File: src/rtl/pll_clk_mgr.sv
// pll_clk_mgr: qualifies the PLL lock, releases a synchronous downstream
// reset once the clock is stable, produces NCH programmable clock-enable
// strobes and counts lock-loss events.
// Inputs are plain levels: locked_raw is asynchronous to clock_in, and div
// is a static configuration bus sampled every cycle. Outputs are levels,
// except ce, whose bits are one-cycle strobes. No valid/ready handshake is
// involved.
module pll_clk_mgr #(
   parameter int NCH         = 4,
   parameter int DIV_W       = 8,
   parameter int LOCK_WAIT   = 1024,
   parameter int GLITCH_FILT = 4
) (
   input  logic                 clock_in,
   input  logic                 resetb,
   input  logic                 locked_raw,
   input  logic [NCH*DIV_W-1:0] div,
   output logic [NCH-1:0]       ce,
   output logic                 rst_out_n,
   output logic                 ready,
   output logic [7:0]           lost_cnt,
   output logic [1:0]           state
);

   localparam int SET_W = $clog2(LOCK_WAIT);
   localparam int LOW_W = (GLITCH_FILT > 1) ? $clog2(GLITCH_FILT) : 1;
   localparam logic [SET_W-1:0] SET_LAST = SET_W'(LOCK_WAIT - 1);
   localparam logic [LOW_W-1:0] LOW_LAST = LOW_W'(GLITCH_FILT - 1);

   typedef enum logic [1:0] {
      ST_WAIT_LOCK = 2'd0,
      ST_SETTLE    = 2'd1,
      ST_RUN       = 2'd2,
      ST_FAULT     = 2'd3
   } state_t;

   logic             r_sync1;
   logic             r_sync2;
   logic             w_lock_s;
   state_t           r_state;
   state_t           w_state_nxt;
   logic [SET_W-1:0] r_settle_cnt;
   logic [SET_W-1:0] w_settle_nxt;
   logic [LOW_W-1:0] r_low_cnt;
   logic [LOW_W-1:0] w_low_nxt;
   logic [7:0]       r_lost_cnt;
   logic             r_ready;
   logic             r_rst_n;

   assign w_lock_s  = r_sync2;
   assign state     = r_state;
   assign ready     = r_ready;
   assign rst_out_n = r_rst_n;
   assign lost_cnt  = r_lost_cnt;

   // Two-flop synchroniser bringing the PLL lock into the clock_in domain.
   always_ff @(posedge clock_in or negedge resetb) begin
      if (!resetb) begin
         r_sync1 <= 1'b0;
         r_sync2 <= 1'b0;
      end else begin
         r_sync1 <= locked_raw;
         r_sync2 <= r_sync1;
      end
   end

   // State register plus qualification counters, lost-lock counter and the
   // registered ready/reset outputs (state==RUN delayed by one cycle).
   always_ff @(posedge clock_in or negedge resetb) begin
      if (!resetb) begin
         r_state      <= ST_WAIT_LOCK;
         r_settle_cnt <= '0;
         r_low_cnt    <= '0;
         r_lost_cnt   <= 8'd0;
         r_ready      <= 1'b0;
         r_rst_n      <= 1'b0;
      end else begin
         r_state      <= w_state_nxt;
         r_settle_cnt <= w_settle_nxt;
         r_low_cnt    <= w_low_nxt;
         r_ready      <= (r_state == ST_RUN);
         r_rst_n      <= (r_state == ST_RUN);
         if ((r_state == ST_FAULT) && (r_lost_cnt != 8'hFF)) begin
            r_lost_cnt <= r_lost_cnt + 8'd1;
         end
      end
   end

   // Next-state logic: settle timing in SETTLE, low-run glitch filter in RUN.
   always_comb begin
      w_state_nxt  = r_state;
      w_settle_nxt = '0;
      w_low_nxt    = '0;
      case (r_state)
         ST_WAIT_LOCK: begin
            if (w_lock_s) w_state_nxt = ST_SETTLE;
         end
         ST_SETTLE: begin
            if (!w_lock_s) begin
               w_state_nxt = ST_WAIT_LOCK;
            end else if (r_settle_cnt == SET_LAST) begin
               w_state_nxt = ST_RUN;
            end else begin
               w_settle_nxt = r_settle_cnt + SET_W'(1);
            end
         end
         ST_RUN: begin
            if (!w_lock_s) begin
               if (r_low_cnt == LOW_LAST) begin
                  w_state_nxt = ST_FAULT;
               end else begin
                  w_low_nxt = r_low_cnt + LOW_W'(1);
               end
            end
         end
         ST_FAULT: begin
            w_state_nxt = ST_WAIT_LOCK;
         end
         default: begin
            w_state_nxt = ST_WAIT_LOCK;
         end
      endcase
   end

   // Per-channel dividers; all counters start together on RUN entry so equal
   // divisors stay phase-aligned. A divisor change applies immediately and
   // the ">=" compare wraps a counter already past the new terminal value.
   for (genvar g = 0; g < NCH; g++) begin : g_ch
      logic [DIV_W-1:0] w_div;
      logic [DIV_W-1:0] w_last;
      logic             w_wrap;
      logic [DIV_W-1:0] r_cnt;

      assign w_div  = div[g*DIV_W +: DIV_W];
      assign w_last = (w_div == '0) ? '0 : (w_div - DIV_W'(1));
      assign w_wrap = (r_cnt >= w_last);
      assign ce[g]  = (r_state == ST_RUN) && w_wrap;

      // Counter held at zero outside RUN, wraps on the strobe cycle.
      always_ff @(posedge clock_in or negedge resetb) begin
         if (!resetb) begin
            r_cnt <= '0;
         end else if (r_state != ST_RUN) begin
            r_cnt <= '0;
         end else if (w_wrap) begin
            r_cnt <= '0;
         end else begin
            r_cnt <= r_cnt + DIV_W'(1);
         end
      end
   end

endmodule

File: config.mk
export PLATFORM = ihp-sg13g2
export DESIGN_NAME = pll_clk_mgr
export DESIGN_NICKNAME = d
export VERILOG_FILES = /design/src/rtl/pll_clk_mgr.sv
export SDC_FILE = /design/constraint.sdc
export NUM_CORES = 1
export LEC_CHECK = 0
export BUFFER_PORTS_ARGS = -buffer_cell sg13g2_buf_2
export CORE_ASPECT_RATIO = 1.25
export CORE_UTILIZATION = 47
export CTS_CLUSTER_DIAMETER = 80
export DETAILED_ROUTE_END_ITERATION = 6
export PLACE_DENSITY = 0.68
export SKIP_LAST_GASP = 1
export SLEW_MARGIN = 30
export SYNTH_ARGS = -nofsm -noshare
export SYNTH_HDL_FRONTEND = slang
export SYNTH_SLANG_ARGS = --single-unit
File: constraint.sdc
create_clock -name clock_in -period 2.1 [get_ports clock_in]
set_input_delay 0.42 -clock clock_in [delete_from_list [all_inputs] [get_ports clock_in]]
set_output_delay 0.42 -clock clock_in [all_outputs]
set_load 0.03 [all_outputs]
Word level (Yosys, flattened, before mapping)
Cells that the tools add are included.
{ "totals": {"reg_bits": 57, "word_cells": 72} }
{ "classes": {"addsub": 11, "n_lt_le_gt_ge": 4, "n_eq_ne": 11, "n_mux": 24, "n_reduce_logical": 11} }
{ "op_table": {"columns": ["op", "n"], "rows": [
  ["$mux W8", 12],
  ["$add A8 B1 Y8 const B", 5],
  ["$ge A8 B8 Y1", 4],
  ["$logic_not A8 Y1", 4],
  ["$sub A8 B1 Y8 const B", 4],
  ["$mux W10", 3],
  ["$mux W2", 8],
  ["$add A10 B1 Y10 const B", 1],
  ["$eq A10 B10 Y1 const B", 1],
  ["$ne A8 B8 Y1 const B", 1],
  ["$pmux W2 S4", 1],
  ["$eq A2 B2 Y1 const B", 3],
  ["$ne A2 B2 Y1 const B", 3],
  ["$logic_and A1 B1 Y1", 5],
  ["$reduce_and A4 Y1", 1],
  ["$ne A3 B3 Y1 const B", 1],
  ["$add A2 B1 Y2 const B", 1],
  ["$eq A2 B1 Y1 const B", 1],
  ["$logic_not A2 Y1", 1],
  ["$ne A2 B1 Y1 const B", 1]
]} }

Logic depth before layout (Yosys ltp)
Gate-level depths: netlist of the first run.
{ "depth": {"word_depth": 5, "mapped_depth": 9, "depth_no_buf": 6} }

Worst setup path before layout of the first run
Ideal clock, no wire load.
{ "synth_timing": {"path_type": "input to output", "from": "input div[9]", "to": "output ce[1]", "arrival_ps": 1476, "path_slack_ps": 204, "stages": 8, "n_path_buf": 2, "path_cell_list": "buf_8 -> or4_2 -> o21ai_1 -> a21o_1 -> a221oi_1 -> a221oi_1 -> buf_4 -> and2_1"} }
{ "synth_between": {"elab_chain_cells": 4, "word_cells_on_any_way": 5, "classes_between": "1 x add/sub; 1 x order compare; 1 x mux; 2 x reduce/logical"} }
{ "synth_lines": {"columns": ["element", "line", "source"], "rows": [
  ["start: declaration", "17", "input logic [NCH*DIV_W-1:0] div,"],
  ["$sub A8 B1 Y8 / $logic_not A8 Y1 (equally long branches)", "135", "assign w_last = (w_div == '0) ? '0 : (w_div - DIV_W'(1));"],
  ["$mux W8 *", "135", null],
  ["$ge A8 B8 Y1 *", "136", "assign w_wrap = (r_cnt >= w_last);"],
  ["$logic_and A1 B1 Y1 *", "137", "assign ce[g] = (r_state == ST_RUN) && w_wrap;"],
  ["end: declaration", "18", "output logic [NCH-1:0] ce,"]
]} }
Every way passes the cells marked *; elsewhere a longest branch is shown, timed or not.

Worst setup path after layout of the first run
{ "layout_timing": {"from": "input div[1]", "to": "output ce[0]"} }
Same word-level chain as after synthesis.

==> results of run 1 <==
## placed cells by master, fill, tap and decap left out
cell type | synthesis | final
buf_2 | 4 | 51
and3_1 | 7 | 7
or4_2 | 1 | 1
or2_1 | 6 | 6
buf_1 | 17 | 20
nand2b_1 | 17 | 17
or3_1 | 3 | 3
and4_1 | 3 | 3
and2_1 | 6 | 6
inv_1 | 33 | 40
nand3b_1 | 5 | 5
nand2_2 | 2 | 2
buf_8 | 5 | 16
nor3_1 | 33 | 33
a221oi_1 | 17 | 17
a22oi_1 | 7 | 7
nor2b_1 | 17 | 17
a21o_1 | 8 | 8
nand4_1 | 7 | 7
nand3_1 | 8 | 8
nor4_1 | 11 | 11
nand2_1 | 21 | 21
or4_1 | 3 | 3
nor4_2 | 2 | 2
xor2_1 | 11 | 11
dfrbpq_1 | 57 | 57
o21ai_1 | 24 | 24
buf_4 | 4 | 1
xnor2_1 | 42 | 42
nor2_1 | 22 | 22
a21oi_1 | 23 | 23
## sequential cells by signal, indices dropped and copies added, names as in the netlist
register / count
r_settle_cnt: 10
r_low_cnt: 2
state: 2
g_ch.r_cnt: 32
lost_cnt: 8
r_sync1: 1
rst_out_n: 1
r_sync2: 1
## cell families after synthesis
kind of cell,share of synthesized area (%)
AO/OA/AOI/OAI,12.9
XOR/XNOR,11.7
buffers and inverters,7.83
flip-flops,42.4
AND/OR/NAND/NOR,25.2
## layout make-up
cell class | instances | area (sq um)
clock inverters | 7 | 38.1
clock buffers | 17 | 392
flip-flops and latches | 57 | 2790
repair buffers | 71 | 608
fillers | 788 | 6290
multi-input cells | 306 | 3280
inverters | 33 | 180
## path summary, 6_finish.rpt
| kind | end | slack (ns) | cells past startpoint |
|---|---|---|---|
| max in group asynchronous | g_ch[0].r_cnt[2] | 1.28 | 3 |
| min reg2reg | r_sync2 | 0.20 | 0 |
| max | ce[0] | 0.13 | 8 |
| min | r_sync1 | 0.18 | 1 |
| max reg2reg | g_ch[0].r_cnt[1] | 0.59 | 6 |
| min in group asynchronous | lost_cnt[2] | 0.30 | 1 |
## layer usage
layer	global-route usage, %	routed length (um)	up-vias
Metal1	-	-	1640
Metal5	0	0	-
Metal4	0	210	0
Metal3	9.45	4250	48
Metal2	16.7	5790	1344
## repair_timing
item	in CTS	in global routing
hold endpoints to repair	0	0
endpoints found under the setup margin	0	1
setup buffers	0	2
## power by group through the flow
| stage | clock network [mW] | logic [mW] | registers (mW) |
|---|---|---|---|
| global placement | 0 | 0.111 | 1.49 |
| detailed placement | 0 | 0.114 | 1.49 |
| CTS | 0.919 | 0.114 | 1.47 |
| global route | 0.974 | 0.127 | 1.47 |
| finish | 0.900 | 0.115 | 1.47 |
| floorplan | 0 | 0.0684 | 1.49 |
## metrics by stage
step / hold WS [ns] / std cells
2_1_floorplan: 0.184 / 426
3_3_place_gp: 0.186 / 465
3_5_place_dp: 0.200 / 465
4_1_cts: 0.167 / 489
5_1_grt: 0.142 / 491
6_report: 0.181 / 491
==> flow_summary.toml, run 1 <==
[timing]
worst_slack_ns = 0.130
tightest_slew_ns = 0.562
tns_ns = 0
drv_fanout = 1
fmax_mhz = 508
min_period_over_period_pct = 93.8
relSlewSlack_pct = 77.6
maxSlewViolCount = 0
rsz0062_at_grt = "no"
hold_violations = 0
min_period_ns = 1.97
setup_viol = 0
fin_skew_ns = 0.00337

[layout]
drive_gt1_share_pct = 14.9
area_growth_pct = 10.7
finish.utilization_pct = 53.7
diodes = 0
final_area_sq_um = 7290
final_nets = 521

[floorplanning]
core_sq_um = 13600
taps = 0
fp.dieH_um = 167
die_area_sq_um = 23600
die_w_um = 141
num_io_pins = 51
rows = 34
start_util_pct = 48.5

[place]
placed_area_sq_um = 6840
port_buffers = 50
dp_hpwl_um = 7800
dp_slack_ns = 0.0978
place_congestion = 0.511

[hold_path]
hp-start = "locked_raw"
hp-class = "input port to register"

[yosys]
synth_top_cells_by_count = "dfrbpq_1 (57), xnor2_1 (42), inv_1 (33), nor3_1 (33), o21ai_1 (24)"
synthCells = 426
synth_cell_types = 31
yosysSeqAreaShare_pct = 42.4
synth.most_common_cell = "dfrbpq_1"
yosys-top-cells-area = "dfrbpq_1 (42%), xnor2_1 (9.3%), nor3_1 (4.5%)"
yosysTopAreaCell = "dfrbpq_1"
synth.net_count = 461
syn_area_sq_um = 6580
syn_area_per_cell_sq_um = 15.5
synth_top_area_share_pct = 42.4
synth-seq-cells = 57
yosysWarnings = 1
synth_flop_cell = "dfrbpq_1"

[global_route]
grt_max_degree = 17
grt_pass1_wl_um = 17400
grt.total_usage_pct = 6.34
grt_pass1_vias = 3048
overflow = 0
grt_antenna_before_repair = 0

[clock_network]
cts_hold_buf = 0
root_buffer = "buf_4"
insertion_delay_ns = 0.33
numCtsBuffers = 17
cts_tree = "done"
htreeDepth = 4
path_clk_slew_ns = 0.03
cts_buffer_depth = 2
numClockSinks = 57
cts_resized = 0

[drt]
finalWirelength_um = 10200
avgRoutedWirePerCell_um = 20.9
ant_nets = 0
first_pass_iters = 4
drt-initial-drc-count = 134
vias = 3032
avgViaCountPerCell = 6.18
drc = 0

[power_and_ir_drop]
peakVddDrop_mv = 2.82
p_leak_nw = 424
pwr-share-comb_pct = 4.6
p_seq_share_pct = 59.2
clockPowerShare_pct = 36.2
p_int_mw = 2.10
power_mw = 2.49
p_switching_mw = 0.386
p_sw_share_pct = 15.5
p_per_area_nw_per_um2 = 342

[worst_setup_path]
setup.worst_path.end_class = "output pin"
path_cells = "buf_2, or4_1, o21ai_1, nand3_1, a221oi_1, o21ai_1, a21oi_1, buf_2"
arrival_ns = 1.55
crit_type = "input port to output pin"
startpoint_type = "input port"
cp_max_fo = 6
cp_slowest_stage_delay_ns = 0.28
critPathRequiredTime_ns = 1.68
crit_buf_inv = 2
r2r_start = "g_ch[0].r_cnt[0]"
worstSetupStartpoint = "div[1]"
crit_family = "compound AO/OA/AOI/OAI gates"
cp_slowest_cell = "or4_1"

[run_status]
status = "finished with violations"
violations = "max-fanout violations"

[run]
max-cap-violations = 0
(Power assumes the default switching activity.)
==> run 2, diff against run 1 <==
--- a/config.mk
+++ b/config.mk
@@ -5,13 +5,13 @@
 export SDC_FILE = /design/constraint.sdc
 export NUM_CORES = 1
 export LEC_CHECK = 0
+export ABC_AREA = 1
 export BUFFER_PORTS_ARGS = -buffer_cell sg13g2_buf_2
 export CORE_ASPECT_RATIO = 1.25
-export CORE_UTILIZATION = 47
+export CORE_UTILIZATION = 45
 export CTS_CLUSTER_DIAMETER = 80
 export DETAILED_ROUTE_END_ITERATION = 6
-export PLACE_DENSITY = 0.68
-export SKIP_LAST_GASP = 1
+export PLACE_DENSITY = 0.66
 export SLEW_MARGIN = 30
 export SYNTH_ARGS = -nofsm -noshare
 export SYNTH_HDL_FRONTEND = slang
==> run 2 against run 1 <==
Effect of this change: the flow still finishes with violations (max-fanout violations); critical endpoint is now ce[1]; first-iteration DRC count fell by 16%; sequential power about the same; synthesized cell count is 5.4% higher; area after synthesis is 4.1% lower; hold slack better by 0.0050 ns; global-route usage is 0.65 points lower; largest cell class unchanged; critical path depth up 5; power up 0.16%; count of clock-buffer cells in the layout unchanged; register-to-register slack better by 0.31 ns; non-clock buffer count down 10; worst setup slack improved by 0.083 ns.
==> flow_summary.toml, run 2 <==
[run_status]
status = "finished with violations"
violations = "max-fanout violations"

[hold_path]
whs_path_depth = 1
holdPathEnd = "r_sync1"
hp-class = "input port to register"
hp-start = "locked_raw"

[floorplanning]
taps = 0
num_io_pins = 51
fp.dieH_um = 167
core_sq_um = 13600
die_area_sq_um = 23600
rows = 34
die_w_um = 141
start_util_pct = 46.6

[worst_setup_path]
crit_top_cell = "nor2_2"
r2r_start = "r_settle_cnt[0]"
critPathRequiredTime_ns = 1.68
setup.worst_path.end_class = "output pin"
crit_type = "input port to output pin"
timing.rr.end = "state[0]"
crit_buf_inv = 2
reg2reg_slack_ns = 0.90
cp_slowest_stage_delay_ns = 0.15
startpoint_type = "input port"
crit_family = "simple AND/OR/NAND/NOR gates"
cp_slowest_cell = "nand3_1"
arrival_ns = 1.47
r2r_cells = 11
path_cells = "buf_2, nor2_2, nand3_1, nor2_2, nand3_1, nand2_1, nand2_1, nand2b_1, nor2_2, nand2_2, nand2_2, nor2_1, buf_2"
cp_max_fo = 6

[place]
placed_area_sq_um = 6840
dp_hpwl_um = 7290
place_congestion = 0.483
port_buffers = 50

[timing]
relSlewSlack_pct = 90.3
hold_violations = 0
tns_ns = 0
min_period_ns = 1.89
rsz0062_at_grt = "no"
fin_skew_ns = 0.00336
drv_fanout = 1
fmax_mhz = 530
maxSlewViolCount = 0
setup_viol = 0
min_period_over_period_pct = 89.8
tightest_slew_ns = 0.243
worst_hold_slack_ns = 0.186

[layout]
regMostFlops = "g_ch.r_cnt"
final_nets = 562
finish.utilization_pct = 53.5
final_cell_mix = "nand2_1 (85), dfrbpq_1 (57), inv_1 (56)"
final_area_sq_um = 7270
area_growth_pct = 15.0
diodes = 0
final_common_cell = "nand2_1"
largest_reg_flops = 32
drive_gt1_share_pct = 27.3

[clock_network]
insertion_delay_ns = 0.33
postCtsSetupRepairBufs = 0
root_buffer = "buf_4"
cts_resized = 0
htreeDepth = 4
numClockSinks = 57
path_clk_slew_ns = 0.03
cts_hold_buf = 0
numCtsBuffers = 17
cts_buffer_depth = 2
cts_tree = "done"

[drt]
wl_metal3_um = 3660
avgRoutedWirePerCell_um = 17.1
avgViaCountPerCell = 5.28
wl_metal4_um = 63
vias = 2807
ant_nets = 0
drc = 0
wl_metal2_um = 5390
finalWirelength_um = 9110
first_pass_iters = 4
drt-initial-drc-count = 112

[power_and_ir_drop]
p_int_mw = 2.10
clockPowerShare_pct = 35.8
p_seq_share_pct = 59.3
p_leak_nw = 424
pwr-share-comb_pct = 4.9
peakVddDrop_mv = 5.11
p_switching_mw = 0.388
p_per_area_nw_per_um2 = 343
p_sw_share_pct = 15.6

[global_route]
grt_pass1_vias = 2858
grt_antenna_before_repair = 0
overflow = 0
grt.total_usage_pct = 5.69
grt_pass1_wl_um = 15500
grt_max_degree = 17

[yosys]
synth_top_cells_by_count = "nand2_1 (85), dfrbpq_1 (57), nor2_1 (53)"
yosysTopAreaCell = "dfrbpq_1"
synth_cell_types = 22
syn_area_sq_um = 6320
synthCells = 449
synth.net_count = 484
synth.most_common_cell = "nand2_1"
synth_flop_cell = "dfrbpq_1"
syn_area_per_cell_sq_um = 14.1
yosysSeqAreaShare_pct = 44.2
yosysWarnings = 1
yosys-top-cells-area = "dfrbpq_1 (44%), nand2_1 (9.8%), nor2b_2 (7.0%)"
synth_top_area_share_pct = 44.2
synth-seq-cells = 57

[run]
max-cap-violations = 0
## run 2: cell types whose count changed in the layout (fill, tap and decap cells not counted), sizes merged, moves of 8 or more
cell,previous run,this run
a221oi,17,0
xnor2,42,19
nand2,23,105
nand3,8,19
inv,40,61
nor2b,17,43
nor4,13,0
nor2,22,65
o21ai,24,7
a21o,8,0
nand2b,17,8
nor3,33,14
buf,88,78
## run 2: worst max-delay path by stage
stage,startpoint,endpoint,slack [ns],cells past startpoint
final,div[9],ce[1],0.21,13
after global placement,div[9],ce[1],0.25,13
after CTS,div[9],ce[1],0.21,13
after detailed placement,div[9],ce[1],0.21,13
after floorplan,div[16],ce[2],0.39,10
after global routing,div[9],ce[1],0.06,13
## run 2: area by class of cell
cell class | count | area [sq um]
inverters | 54 | 303
clock buffers | 17 | 392
repair buffers | 61 | 533
flip-flops and latches | 57 | 2790
fillers | 810 | 6310
clock inverters | 7 | 38.1
multi-input cells | 336 | 3210
## run 2: cells by family (layout without fill, tap and decap cells)
logic type                Yosys count  after routing  synth area share [%]
xor gates and xnor gates           33             33                  7.58
AOI/OAI and AO/OA                  32             32                  4.62
DFF                                57             57                  44.2
buffers and inverters              56            139                  5.03
and+or+nand+nor                   271            271                  38.6
## run 2: power groups by stage
stage               Combinational (mW)  Clock [mW]  Sequential [mW]
floorplan                       0.0614           0             1.50
global placement                 0.119           0             1.49
detailed placement               0.122           0             1.49
CTS                              0.123       0.911             1.48
global route                     0.139       0.962             1.48
finish                           0.122       0.892             1.48
## run 2: layer usage
metal	part of all wire [%]	global-route usage, %
Metal5	0	0
Metal4	0.69	0
Metal2	59	15.2
Metal3	40	8.30
## run 2: through the flow
| step | power (mW) | instances | setup slack [ns] |
|---|---|---|---|
| final | 2.49 | 532 | 0.214 |
| after global routing | 2.58 | 532 | 0.0617 |
| after CTS | 2.51 | 532 | 0.209 |
| after detailed placement | 1.62 | 508 | 0.214 |
| after global placement | 1.61 | 508 | 0.245 |
| after floorplan | 1.56 | 449 | 0.389 |
## run 2: worst register-to-register path, delay by kind of cell, from the launching register on
family,cells,stage delay (ns)
buffers and inverters,1,0.06
flip-flops,1,0.19
AND/OR/NAND/NOR,10,0.82
==> run 3, diff against run 2 <==
--- a/config.mk
+++ b/config.mk
@@ -6,12 +6,12 @@
 export NUM_CORES = 1
 export LEC_CHECK = 0
 export ABC_AREA = 1
-export BUFFER_PORTS_ARGS = -buffer_cell sg13g2_buf_2
 export CORE_ASPECT_RATIO = 1.25
 export CORE_UTILIZATION = 45
 export CTS_CLUSTER_DIAMETER = 80
+export CTS_CLUSTER_SIZE = 6
 export DETAILED_ROUTE_END_ITERATION = 6
-export PLACE_DENSITY = 0.66
+export DONT_BUFFER_PORTS = 1
 export SLEW_MARGIN = 30
 export SYNTH_ARGS = -nofsm -noshare
 export SYNTH_HDL_FRONTEND = slang
==> run 3 against run 2 <==
Effect of this change: the run still ends with max-fanout violations unresolved; highest routed layer unchanged; wire length is 1.9% lower; maximum frequency grew 2.2%; sequential power about the same; hold slack got worse by 0.061 ns; combinational power down 40%; first-iteration DRC count is 31% higher; via count down 6.7%; core utilization is 3.8 points lower; register-to-register slack worse by 0.12 ns; worst setup slack improved by 0.041 ns; global-route usage barely moved.
==> flow_summary.toml, run 3 (synthesis results as in run 2) <==
[floorplanning]
die_w_um = 141
core_sq_um = 13600
fp.dieH_um = 167
die_area_sq_um = 23600
start_util_pct = 46.6
rows = 34
num_io_pins = 51
taps = 0

[layout]
fillers = 828
largest_reg_flops = 32
diodes = 0
final_nets = 503
final_area_sq_um = 6750
regMostFlops = "g_ch.r_cnt"
final_common_cell = "nand2_1"
drive_gt1_share_pct = 20.1
area_growth_pct = 6.81
final_cell_mix = "nand2_1 (85), dfrbpq_1 (57), inv_1 (56)"

[global_route]
grt_pass1_wl_um = 15300
grt_antenna_before_repair = 0
grt.total_usage_pct = 5.65
grt_max_degree = 58
overflow = 0
grt_pass1_vias = 2722

[drt]
drc = 0
vias = 2618
avgViaCountPerCell = 5.53
first_pass_iters = 5
avgRoutedWirePerCell_um = 18.9
ant_nets = 0
drt-initial-drc-count = 147
finalWirelength_um = 8940

[power_and_ir_drop]
power_mw = 2.45
p_sw_share_pct = 15.0
p_switching_mw = 0.367
clockPowerShare_pct = 36.6
pwr-share-comb_pct = 3.0
peakVddDrop_mv = 3.64
p_seq_share_pct = 60.5
p_per_area_nw_per_um2 = 363
p_int_mw = 2.08
p_leak_nw = 451

[worst_setup_path]
arrival_ns = 1.43
crit_type = "input port to output pin"
startpoint_type = "input port"
setup.worst_path.end_class = "output pin"
cp_max_fo = 6
critPathRequiredTime_ns = 1.68

[clock_network]
postCtsSetupRepairBufs = 0
numCtsBuffers = 17
cts_hold_buf = 0
root_buffer = "buf_4"
htreeDepth = 4
path_clk_slew_ns = 0.03
insertion_delay_ns = 0.33
cts_tree = "done"
numClockSinks = 57
cts_resized = 0
cts_buffer_depth = 2

[timing]
setup_viol = 0
maxSlewViolCount = 0
fmax_mhz = 542
tightest_slew_ns = 0.300
tns_ns = 0
rsz0062_at_grt = "no"
hold_violations = 0
min_period_over_period_pct = 87.9
relSlewSlack_pct = 88.0
min_period_ns = 1.85
drv_fanout = 1
fin_skew_ns = 0.00545

[place]
dp_hpwl_um = 6770
placed_area_sq_um = 6320
port_buffers = 0
place_congestion = 0.476

[run]
max-cap-violations = 0

[run_status]
violations = "max-fanout violations"
status = "finished with violations"

[hold_path]
hp-class = "input port to register"
## run 3: changes by cell type in the layout (fill, tap and decap cells not counted), sizes merged
| cell | change |
|---|---|
| buf | -59 |
## run 3: layout make-up
type | instances | area [sq um] | area share (%)
clock buffer | 17 | 392 | 5.81
clock inverter | 7 | 38.1 | 0.565
inverter | 54 | 303 | 4.49
multi-input combinational | 336 | 3210 | 47.5
sequential | 57 | 2790 | 41.4
timing repair buffer | 2 | 14.5 | 0.215
## run 3: power groups by stage
stage	combinational, mW	clock, mW	sequential (mW)
6_report	0.0727	0.897	1.48
5_1_grt	0.0841	0.977	1.48
4_1_cts	0.0729	0.919	1.48
3_5_place_dp	0.0726	0	1.50
3_3_place_gp	0.0700	0	1.50
2_1_floorplan	0.0614	0	1.50
## run 3: per-layer routing
layer   vias up  part of all wire [%]  track usage, %  routed length (um)
Metal2     1096                    59            15.0                5240
Metal1     1493                     -               -                   -
Metal4        0                   1.1               0                  99
Metal3       29                    40            8.30                3600
Metal5        -                     0               0                   0
## run 3: worst max-delay path, stage by stage
cell and delay [ns]:
nor2_2 0.11, nand3_1 0.16, nor2_2 0.07, nand3_1 0.14
nand2_1 0.08, nand2_1 0.05, nand2b_1 0.05, nor2_2 0.03
nand2_2 0.04, nand2_2 0.05, nor2_1 0.23
## run 3: metrics by stage
stage / hold WS [ns] / setup slack (ns) / std cells / utilization, %
6_report: 0.125 / 0.254 / 473 / 49.7
3_3_place_gp: 0.185 / 0.280 / 449 / 46.6
4_1_cts: 0.109 / 0.241 / 473 / 49.7
5_1_grt: 0.0865 / 0.144 / 473 / 49.7
3_5_place_dp: 0.185 / 0.244 / 449 / 46.6
2_1_floorplan: 0.184 / 0.389 / 449 / -
## run 3: path summary, 6_finish.rpt
kind | startpoint | to | slack (ns) | cells past startpoint
worst max-delay path | div[9] | ce[1] | 0.25 | 11
worst min-delay path | locked_raw | r_sync1 | 0.12 | 0
worst max register to register | lost_cnt[0] | lost_cnt[3] | 0.78 | 8
worst min register to register | r_sync1 | r_sync2 | 0.19 | 0
max in group asynchronous | resetb | r_settle_cnt[5] | 1.86 | 0
min in group asynchronous | resetb | g_ch[3].r_cnt[1] | 0.19 | 0
